<file path="src/rtl/pipe_pal_elastic.sv">
// pipe_pal_elastic: elastic valid/ready pipeline with N_STAGES register stages,
// an input skid slot, a wrapping sequence tag per accepted word, flush and a
// registered occupancy count. o_ready is driven only by the skid-valid flop.
module pipe_pal_elastic #(
    parameter int W_DATA   = 32,
    parameter int N_STAGES = 3,
    parameter int W_TAG    = 4,
    localparam int W_OCC   = $clog2(N_STAGES + 2)
) (
    input  logic              i_clk,
    input  logic              i_rst,
    input  logic              i_flush,
    input  logic              i_valid,
    output logic              o_ready,
    input  logic [W_DATA-1:0] i_data,
    output logic              o_valid,
    input  logic              i_ready,
    output logic [W_DATA-1:0] o_data,
    output logic [W_TAG-1:0]  o_tag,
    output logic [W_OCC-1:0]  o_occ
);

    logic [N_STAGES-1:0] vld_q,  vld_d;
    logic [W_DATA-1:0]   data_q [N_STAGES];
    logic [W_DATA-1:0]   data_d [N_STAGES];
    logic [W_TAG-1:0]    tag_q  [N_STAGES];
    logic [W_TAG-1:0]    tag_d  [N_STAGES];

    logic                skid_vld_q,  skid_vld_d;
    logic [W_DATA-1:0]   skid_data_q, skid_data_d;
    logic [W_TAG-1:0]    skid_tag_q,  skid_tag_d;

    logic [W_TAG-1:0]    tag_cnt_q, tag_cnt_d;
    logic [W_OCC-1:0]    occ_q,     occ_d;

    logic [N_STAGES-1:0] load;
    logic                in_xfer;
    logic                out_xfer;

    assign o_ready = !skid_vld_q;
    assign o_valid = vld_q[N_STAGES-1];
    assign o_data  = data_q[N_STAGES-1];
    assign o_tag   = tag_q[N_STAGES-1];
    assign o_occ   = occ_q;

    // Ready chain: a stage loads when it is empty or the stage after it drains.
    always_comb begin
        logic carry;
        carry = i_ready;
        load  = '0;
        for (int k = N_STAGES - 1; k >= 0; k--) begin
            carry   = !vld_q[k] || carry;
            load[k] = carry;
        end
        in_xfer  = i_valid && !skid_vld_q;
        out_xfer = vld_q[N_STAGES-1] && i_ready;
    end

    // Next state: shift loading stages, feed stage 0 from skid first, park
    // the incoming word in the skid when stage 0 cannot take it.
    always_comb begin
        vld_d       = vld_q;
        data_d      = data_q;
        tag_d       = tag_q;
        skid_vld_d  = skid_vld_q;
        skid_data_d = skid_data_q;
        skid_tag_d  = skid_tag_q;

        for (int k = N_STAGES - 1; k >= 1; k--) begin
            if (load[k]) begin
                vld_d[k]  = vld_q[k-1];
                data_d[k] = data_q[k-1];
                tag_d[k]  = tag_q[k-1];
            end
        end

        if (load[0]) begin
            if (skid_vld_q) begin
                vld_d[0]  = 1'b1;
                data_d[0] = skid_data_q;
                tag_d[0]  = skid_tag_q;
            end else begin
                vld_d[0]  = in_xfer;
                data_d[0] = i_data;
                tag_d[0]  = tag_cnt_q;
            end
        end

        if (skid_vld_q && load[0]) begin
            skid_vld_d = 1'b0;
        end else if (in_xfer && !load[0]) begin
            skid_vld_d  = 1'b1;
            skid_data_d = i_data;
            skid_tag_d  = tag_cnt_q;
        end

        tag_cnt_d = tag_cnt_q + W_TAG'(in_xfer);
        occ_d     = occ_q + W_OCC'(in_xfer) - W_OCC'(out_xfer);

        // Flush drops every held word but the tag counter keeps counting.
        if (i_flush) begin
            vld_d      = '0;
            skid_vld_d = 1'b0;
            occ_d      = '0;
        end
    end

    // Control state: valids, tag counter and occupancy, cleared by reset.
    always_ff @(posedge i_clk) begin
        if (i_rst) begin
            vld_q      <= '0;
            skid_vld_q <= 1'b0;
            tag_cnt_q  <= '0;
            occ_q      <= '0;
        end else begin
            vld_q      <= vld_d;
            skid_vld_q <= skid_vld_d;
            tag_cnt_q  <= tag_cnt_d;
            occ_q      <= occ_d;
        end
    end

    // Payload registers need no reset; they are qualified by the valids.
    always_ff @(posedge i_clk) begin
        data_q      <= data_d;
        tag_q       <= tag_d;
        skid_data_q <= skid_data_d;
        skid_tag_q  <= skid_tag_d;
    end

endmodule
</file>
<file path="config.mk">
export PLATFORM = ihp-sg13g2
export DESIGN_NAME = pipe_pal_elastic
export DESIGN_NICKNAME = d
export VERILOG_FILES = /design/src/rtl/pipe_pal_elastic.sv
export SDC_FILE = /design/constraint.sdc
export NUM_CORES = 1
export LEC_CHECK = 0
export BUFFER_PORTS_ARGS = -buffer_cell sg13g2_buf_2
export CAP_MARGIN = 20
export CELL_PAD_IN_SITES_DETAIL_PLACEMENT = 1
export CELL_PAD_IN_SITES_GLOBAL_PLACEMENT = 1
export CORE_ASPECT_RATIO = 1.4
export CORE_UTILIZATION = 40
export DETAILED_ROUTE_END_ITERATION = 8
export PLACE_DENSITY_LB_ADDON = 0.12
export RECOVER_POWER = 50
export SLEW_MARGIN = 30
export SYNTH_ARGS = -nofsm -noshare
export SYNTH_HDL_FRONTEND = slang
export SYNTH_SLANG_ARGS = --single-unit
</file>
<file path="constraint.sdc">
create_clock -name i_clk -period 1.6 [get_ports i_clk]
set_clock_uncertainty 0.15 [all_clocks]
set_input_delay 0.16 -clock i_clk [delete_from_list [all_inputs] [get_ports i_clk]]
set_output_delay 0.16 -clock i_clk [all_outputs]
set_load 0.02 [all_outputs]
</file>
==> results.ini, run 1 <==
[detailed_routing]
drtIter0Drc=135
via_per_inst=5.05
num_vias=4139
drc=0
antenna_left=0
finalWirelength_mm=20.5
routedWlPerCell_um=25.0
first_pass_iters=4

[power]
cellLeakagePower_nw=892
pwr-share-comb=0.030
power.density_nw_per_um2=642
totalPowerFinal_w=0.00992
switching_power_w=0.00148
ir_drop_uv=31900
pwr-share-seq=0.541
clkPwrFrac=0.428
swShare=0.149
internal-power_w=0.00844

[timing]
drv_fanout=1
final_max_slew_viol_count=0
fin_crit_sh=0.910
rsz0062_at_grt=false
setup-tns-final_ns=0
setup_viol=0
finalHoldViolations=0
fmaxAchievable_mhz=687
tightest_slew_ns=0.253
slew-limit-headroom=0.899
hold_ws_ns=0.129
final.min_clock_period_ns=1.46

[clock_tree]
numCtsBuffers=49
tritoncts=done
insertion_delay_ns=0.36
clock_path_buffers=3
cts_root_buffer=buf_8
h-tree-depth=5
cts.sinks=155
clk_pin_slew_ns=0.03

[worst_setup_path]
worstSetupPathType=reg2reg
path_delay_family=simple AND/OR/NAND/NOR gates
setup.worst_path.end_class=flop
crit_slowest_cell=and3_2
slowest_delay_ns=0.22
crit_path_start_kind=flop
worstPathArrival_ns=1.53
worstPathMaxFanout=7
crit_chain=nor2b_2 > and3_2 > buf_1 > buf_1 > buf_1 > nand2_1 > o21ai_1
cp_data_required_time_ns=1.68
crit_buf_inv=3
crit_top_cell=buf_1

[synthesis]
synth_cell_types=25
synthesis.area_um2=11800
ys_seq_elements=155
syn_avg_cell_area_um2=23.0
ys_warn_count=1
ys_seq_area_frac=0.641
synthCells=515

[place]
io_buffer_count=77
place.gp.congestion=0.480
dpl.hpwl_mm=15.5

[finish]
fin_nets=853
syn2layout_area_growth_pct=30.6
nFillCells=1787
layout_common_cells=155 x dfrbpq_1, 155 x tiehi, 108 x mux2_1, 79 x buf_1, 44 x buf_2
drive_above_1_share=0.118
final_core_util=0.533
n_antenna_cell=0

[floorplan]
rows=53
core-area_um2=29000
fp.dieW_um=180
die_h_um=239
ioPinCount=78
start_util=0.408
n_tap_cell=0
die_area_um2=43100

[run_status]
violations=fanout limit
status=finished with violations

[worst_hold_path]
worstHoldPathType=reg2reg

[global_routing]
grt_overflow_total=0
grt_max_degree=17
grt_pass1_wl_mm=32.4
grt_usage=0.0660
antenna_found_initial=0
grt_pass1_vias=4704

[flow_run]
maxCapViolations=0

worst register-to-register path, delay by kind of cell (launching register included):
family / cells / stage delay [ns]
compound gates: 1 / 0.05
buf+inv: 3 / 0.45
flops: 1 / 0.19
simple gates: 3 / 0.48
power by group through the flow:
| stage | Clock [W] | Combinational (W) | Sequential [W] |
|---|---|---|---|
| CTS | 0.00434 | 0.000306 | 0.00538 |
| finish | 0.00425 | 0.000299 | 0.00537 |
| global placement | 0 | 0.000246 | 0.00541 |
| global route | 0.00452 | 0.000333 | 0.00538 |
| floorplan | 0 | 0.000173 | 0.00539 |
| detailed placement | 0 | 0.000249 | 0.00541 |
synthesized netlist by cell type:
library cell | n | share of area
or2_1 | 1 | 0.00077
buf_2 | 8 | 0.0061
xnor2_1 | 3 | 0.0037
nor2_1 | 8 | 0.0049
o21ai_1 | 36 | 0.028
nor3_1 | 1 | 0.00077
or3_1 | 1 | 0.0011
nand3_1 | 5 | 0.0038
and2_1 | 37 | 0.028
a21oi_1 | 40 | 0.031
buf_8 | 2 | 0.0040
or4_1 | 1 | 0.0012
xor2_1 | 3 | 0.0037
and3_2 | 1 | 0.0011
nor2b_1 | 1 | 0.00077
nand4_1 | 2 | 0.0018
nand2_1 | 39 | 0.024
tiehi | 1 | 0.00061
nor2b_2 | 1 | 0.0011
buf_1 | 54 | 0.033
dfrbpq_1 | 155 | 0.64
inv_1 | 2 | 0.00092
a21o_1 | 2 | 0.0021
buf_16 | 3 | 0.011
mux2_1 | 108 | 0.17
final timing paths:
path,start,endpoint,slack [ns],cells after the start
hold / removal,data_q[77],data_q[77],0.13,2
setup reg to reg,vld_q[2],data_q[84],0.14,7
setup / recovery,vld_q[2],data_q[84],0.14,7
hold reg to reg,data_q[77],data_q[77],0.13,2
cell families (layout without fill, tap and decap cells):
| family | after synthesis | in the layout | synth area share |
|---|---|---|---|
| buffers and inverters | 69 | 219 | 0.0556 |
| multiplexers | 108 | 108 | 0.165 |
| other | 1 | 155 | 0.000613 |
| AND/OR/NAND/NOR | 98 | 98 | 0.0695 |
| AO/OA/AOI/OAI | 78 | 78 | 0.0604 |
| flip-flops | 155 | 155 | 0.641 |
| XOR/XNOR | 6 | 6 | 0.00735 |
repair_timing:
item                                    CTS  global route
gates resized for setup                   0             1
hold buffers                             38             0
endpoints found under the hold margin    75             0
endpoints found under the setup margin    0             4
setup buffers                             0             0
state kept, by name, summed over array words and instances (netlist names):
register / count
skid_vld_q: 1
o_tag: 4
skid_data_q: 32
data_q: 64
skid_tag_q: 4
tag_cnt_q: 4
o_occ: 3
tag_q: 8
o_data: 32
vld_q: 3
through the flow:
step                setup slack [ns]  std cells  area [um2]
floorplan                      0.257        669       13000
global route                 0.00382        819       15500
finish                         0.144        819       15500
detailed placement             0.100        727       13400
CTS                           0.0913        819       15600
global placement               0.188        727       13400
layer usage:
metal | vias up | GRT usage | wire, um
Metal1 | 2310 | - | -
Metal2 | 1814 | 0.182 | 12400
Metal3 | 15 | 0.0925 | 7930
Metal4 | 0 | 0 | 141
Metal5 | - | 0 | 0
layout make-up:
type	instances	area, um2	share of cell area
clock buffers	49	1500	0.0972
clock inverters	5	27.2	0.00176
inverters	2	10.9	0.000704
multi-input cells	290	3590	0.232
flip-flops and latches	155	7590	0.491
tie cells	155	1120	0.0727
repair buffers	163	1620	0.105
Note: power is estimated with default switching activity, not from simulation.
==> run 2: changes to the inputs <==
--- a/config.mk
+++ b/config.mk
@@ -11,6 +11,8 @@
 export CELL_PAD_IN_SITES_GLOBAL_PLACEMENT = 1
 export CORE_ASPECT_RATIO = 1.4
+export CORE_MARGIN = 18
 export CORE_UTILIZATION = 40
 export DETAILED_ROUTE_END_ITERATION = 8
+export MAX_ROUTING_LAYER = Metal4
 export PLACE_DENSITY_LB_ADDON = 0.12
 export RECOVER_POWER = 50
--- a/constraint.sdc
+++ b/constraint.sdc
@@ -3,3 +3,3 @@
 set_input_delay 0.16 -clock i_clk [delete_from_list [all_inputs] [get_ports i_clk]]
 set_output_delay 0.16 -clock i_clk [all_outputs]
-set_load 0.02 [all_outputs]
+set_load 0.05 [all_outputs]
==> run 2 against run 1 <==
  * The flow still finishes with violations (fanout limit)
  * Sequential share of layout area about the same
  * Core utilization down 0.050 points
  * Count of clock-buffer cells in the layout is the same
  * Critical endpoint is now skid_data_q[15]
==> results.ini, run 2 (synthesis results as in run 1) <==
[power]
power.density_nw_per_um2=646
ir_drop_uv=7190
totalPowerFinal_w=0.00998
cellLeakagePower_nw=887

[global_routing]
grt_pass1_vias=4635
grt_pass1_wl_mm=30.8
antenna_found_initial=0
grt_overflow_total=0
grt_usage=0.0854
grt_max_degree=17

[finish]
syn2layout_area_growth_pct=30.5
fin_nets=846
largest_register=data_q
layout_common_cells=155 x dfrbpq_1, 155 x tiehi, 108 x mux2_1, 77 x buf_1, 40 x a21oi_1
largest_reg_flops=64
stdcell_area_um2=15500
n_antenna_cell=0
drive_above_1_share=0.115

[floorplan]
die_area_um2=43500
start_util=0.408
rows=53
ioPinCount=78
die_h_um=240
core-area_um2=29000
n_tap_cell=0
fp.dieW_um=181

[clock_tree]
cts.sinks=155
tritoncts=done
insertion_delay_ns=0.37
h-tree-depth=5
cts_root_buffer=buf_8
clk_pin_slew_ns=0.03
clock_path_buffers=3
numCtsBuffers=49

[flow_run]
maxCapViolations=0

[detailed_routing]
num_vias=4056
finalWirelength_mm=19.0
drc=0
first_pass_iters=4
routedWlPerCell_um=23.4
antenna_left=0
drtIter0Drc=173
via_per_inst=5.00

[worst_hold_path]
hold_end=data_q[78]
hold_depth=2
min_from=data_q[78]
worstHoldPathType=reg2reg

[place]
place.gp.congestion=0.594
dpl.hpwl_mm=14.2
dp_slack_ns=0.107
io_buffer_count=77
place_area_um2=13400

[worst_setup_path]
r2r_end=skid_data_q[15]
rr_worst_depth=5
r2r_slack_ns=0.16
r2r-start=vld_q[2]
slowest_delay_ns=0.32
crit_chain=nor2b_2 > and3_2 > and2_1 > buf_4 > mux2_1
worstPathArrival_ns=1.54
setup.worst_path.end_class=flop
cp_data_required_time_ns=1.70
worstSetupPathType=reg2reg
critPathLaunch=vld_q[2]
worstPathMaxFanout=8
crit_slowest_cell=and2_1
crit_path_start_kind=flop

[timing]
setup_viol=0
slew-limit-headroom=0.860
fin_crit_sh=0.902
final_max_slew_viol_count=0
tightest_slew_ns=0.351
fin_ws_ns=0.157
setup-tns-final_ns=0
hold_ws_ns=0.131
final.min_clock_period_ns=1.44
drv_fanout=1
finalHoldViolations=0
fmaxAchievable_mhz=693
rsz0062_at_grt=false

[run_status]
status=finished with violations
violations=fanout limit

-- run 2: stage by stage --
| stage | instances | util |
|---|---|---|
| finish | 812 | 0.532 |
| floorplan | 669 | - |
| global route | 812 | 0.532 |
| global placement | 721 | 0.462 |
| CTS | 812 | 0.535 |
| detailed placement | 721 | 0.462 |
-- run 2: per-layer routing --
layer / part of all wire / track usage / wire length, um / vias to the layer above
Metal1: - / - / - / 2299
Metal2: 0.59 / 0.169 / 11300 / 1738
Metal3: 0.40 / 0.0869 / 7560 / 19
Metal4: 0.0080 / 0 / 152 / 0
Metal5: 0 / - / 0 / -
-- run 2: worst max path at each step --
stage                       to  slack [ns]  cells past startpoint
2_1_floorplan  skid_data_q[10]        0.14                      8
3_3_place_gp   skid_data_q[11]        0.18                      5
3_5_place_dp          tag_q[8]        0.11                      7
4_1_cts                o_ready        0.08                      3
5_1_grt                o_ready        0.01                      3
6_report       skid_data_q[15]        0.16                      5
-- run 2: power breakdown --
part | internal [W] | switching, W | total (W)
combinational | 0.000150 | 0.000194 | 0.000345
sequential | 0.00532 | 0.0000537 | 0.00537
clock | 0.00297 | 0.00129 | 0.00426
-- run 2: cell type report --
| class | instances | area, um2 |
|---|---|---|
| Clock buffer | 49 | 1500 |
| Clock inverter | 5 | 27.2 |
| Fill cell | 1806 | 13600 |
| Inverter | 2 | 10.9 |
| Multi-Input combinational cell | 290 | 3590 |
| Sequential cell | 155 | 7590 |
| Tie cell | 155 | 1120 |
| Timing Repair Buffer | 156 | 1610 |
-- run 2: critical path: cells and delay by family, from the launching register on --
| kind | cells | cell delay [ns] |
|---|---|---|
| buffers and inverters | 1 | 0.22 |
| flip-flops | 1 | 0.19 |
| multiplexers | 1 | 0.17 |
| AND/OR/NAND/NOR | 3 | 0.59 |
-- run 2: timing repair --
action | 4_1_cts | 5_1_grt
gates resized for setup | 0 | 1
endpoints found under the hold margin | 75 | 0
hold buffers | 37 | 0
setup buffers | 0 | 0
setup endpoints to repair | 0 | 1
==> run 3: changes to the inputs <==
CELL_PAD_IN_SITES_DETAIL_PLACEMENT = 0   (was 1)
SKIP_LAST_GASP = 1   (was unset)
==> run 3 against run 2 <==
  * The flow still finishes with violations (fanout limit)
  * Setup slack got worse by 0.0032 ns
  * Sequential share of layout area is essentially flat
  * Non-clock buffer count did not move
  * Global-route usage decreased by 0.47 points
  * Count of clock-buffer cells in the layout did not move
  * Wire length down 5.3%
  * Final area about the same
  * First-iteration DRC count shrank 14%
  * Die area unchanged
  * Critical path type unchanged
==> results.ini, run 3 (synthesis results as in run 1) <==
[run_status]
status=finished with violations
violations=fanout limit

[clock_tree]
insertion_delay_ns=0.36
cts.sinks=155
clk_pin_slew_ns=0.03
cts_resized=0
tritoncts=done
numCtsBuffers=49
cts_root_buffer=buf_8
h-tree-depth=5
clock_path_buffers=3

[floorplan]
ioPinCount=78
n_tap_cell=0
start_util=0.408
core-area_um2=29000
die_area_um2=43500
die_h_um=240
fp.dieW_um=181
rows=53

[global_routing]
grt_pass1_wl_mm=29.0
grt_pass1_vias=4539
grt_usage=0.0807
grt_max_degree=17
antenna_found_initial=0
grt_overflow_total=0

[timing]
fmaxAchievable_mhz=692
rsz0062_at_grt=false
tightest_slew_ns=0.352
fin_crit_sh=0.904
drv_fanout=1
finalHoldViolations=0
setup-tns-final_ns=0
final.min_clock_period_ns=1.45
final_max_slew_viol_count=0
slew-limit-headroom=0.860
hold_ws_ns=0.131
setup_viol=0

[place]
place.gp.congestion=0.594
dpl.hpwl_mm=13.4
io_buffer_count=77
dp_cells=721

[finish]
drive_above_1_share=0.113
largest_register=data_q
final_cells=812
syn2layout_area_growth_pct=30.5
multi_input_area_um2=3590
final_core_util=0.532
largest_reg_flops=64
n_antenna_cell=0
layout_common_cells=155 x dfrbpq_1, 155 x tiehi, 108 x mux2_1, 78 x buf_1, 40 x a21oi_1
nFillCells=1588
ff_latch_area_um2=7590
fin_nets=846

[detailed_routing]
wl_metal3_mm=7.43
metal4_wirelength_um=164
first_pass_iters=4
num_vias=4038
antenna_left=0
wl_metal2_mm=10.4
drc=0
drtIter0Drc=148
finalWirelength_mm=18.0
routedWlPerCell_um=22.2
via_per_inst=4.97

[worst_setup_path]
worstPathArrival_ns=1.53
worstPathMaxFanout=8
worstSetupPathType=reg2reg
cp_data_required_time_ns=1.69
crit_path_start_kind=flop
setup.worst_path.end_class=flop

[power]
ir_drop_uv=7750
cellLeakagePower_nw=955
power.density_nw_per_um2=645
totalPowerFinal_w=0.00996

[worst_hold_path]
worstHoldPathType=reg2reg

[flow_run]
maxCapViolations=0

==> run 3: cell count changes in the layout (fill, tap and decap cells not counted) <==
cell and change:
buf_2 -1, buf_1 +1
==> run 3: critical path, cell delays in order, from the launching register on <==
cell and delay, ns:
dfrbpq_1 0.19, nor2b_2 0.11, and3_2 0.14, buf_1 0.17
buf_1 0.22, buf_1 0.20, nand2_1 0.09, o21ai_1 0.04
==> run 3: through the flow <==
step,setup WS (ns),cell area [um2]
after floorplan,0.138,13000
after global placement,0.182,13400
after detailed placement,0.129,13400
after CTS,0.0996,15500
after global routing,0.0100,15500
final,0.154,15500
==> run 3: cell type report <==
type                            count  share of cell area
Timing Repair Buffer              156               0.104
Tie cell                          155              0.0728
Multi-Input combinational cell    290               0.232
Clock buffer                       49              0.0973
Clock inverter                      5             0.00176
Inverter                            2            0.000705
Sequential cell                   155               0.491
==> run 3: where the power goes <==
part	internal, W	total (W)	switching [W]
sequential	0.00532	0.00537	0.0000519
clock	0.00297	0.00425	0.00128
combinational	0.000150	0.000341	0.000191
total	0.00844	0.00996	0.00152
==> run 3: what timing repair did <==
action,in CTS,in global routing
endpoints found under the setup margin,0,0
hold endpoints to repair,75,0
hold buffers,37,0
setup buffers,0,0
==> run 3: final timing paths <==
kind | from | to | slack, ns | cells after the start
max reg2reg | vld_q[2] | data_q[87] | 0.15 | 7
min reg2reg | data_q[75] | data_q[75] | 0.13 | 2
max | vld_q[2] | data_q[87] | 0.15 | 7
min | data_q[75] | data_q[75] | 0.13 | 2
==> run 3: per-layer routing <==
metal	up-vias	part of all wire	global-route usage
Metal5	-	0	-
Metal4	0	0.0091	0
Metal3	26	0.41	0.0868
Metal2	1709	0.58	0.153
Metal1	2303	-	-
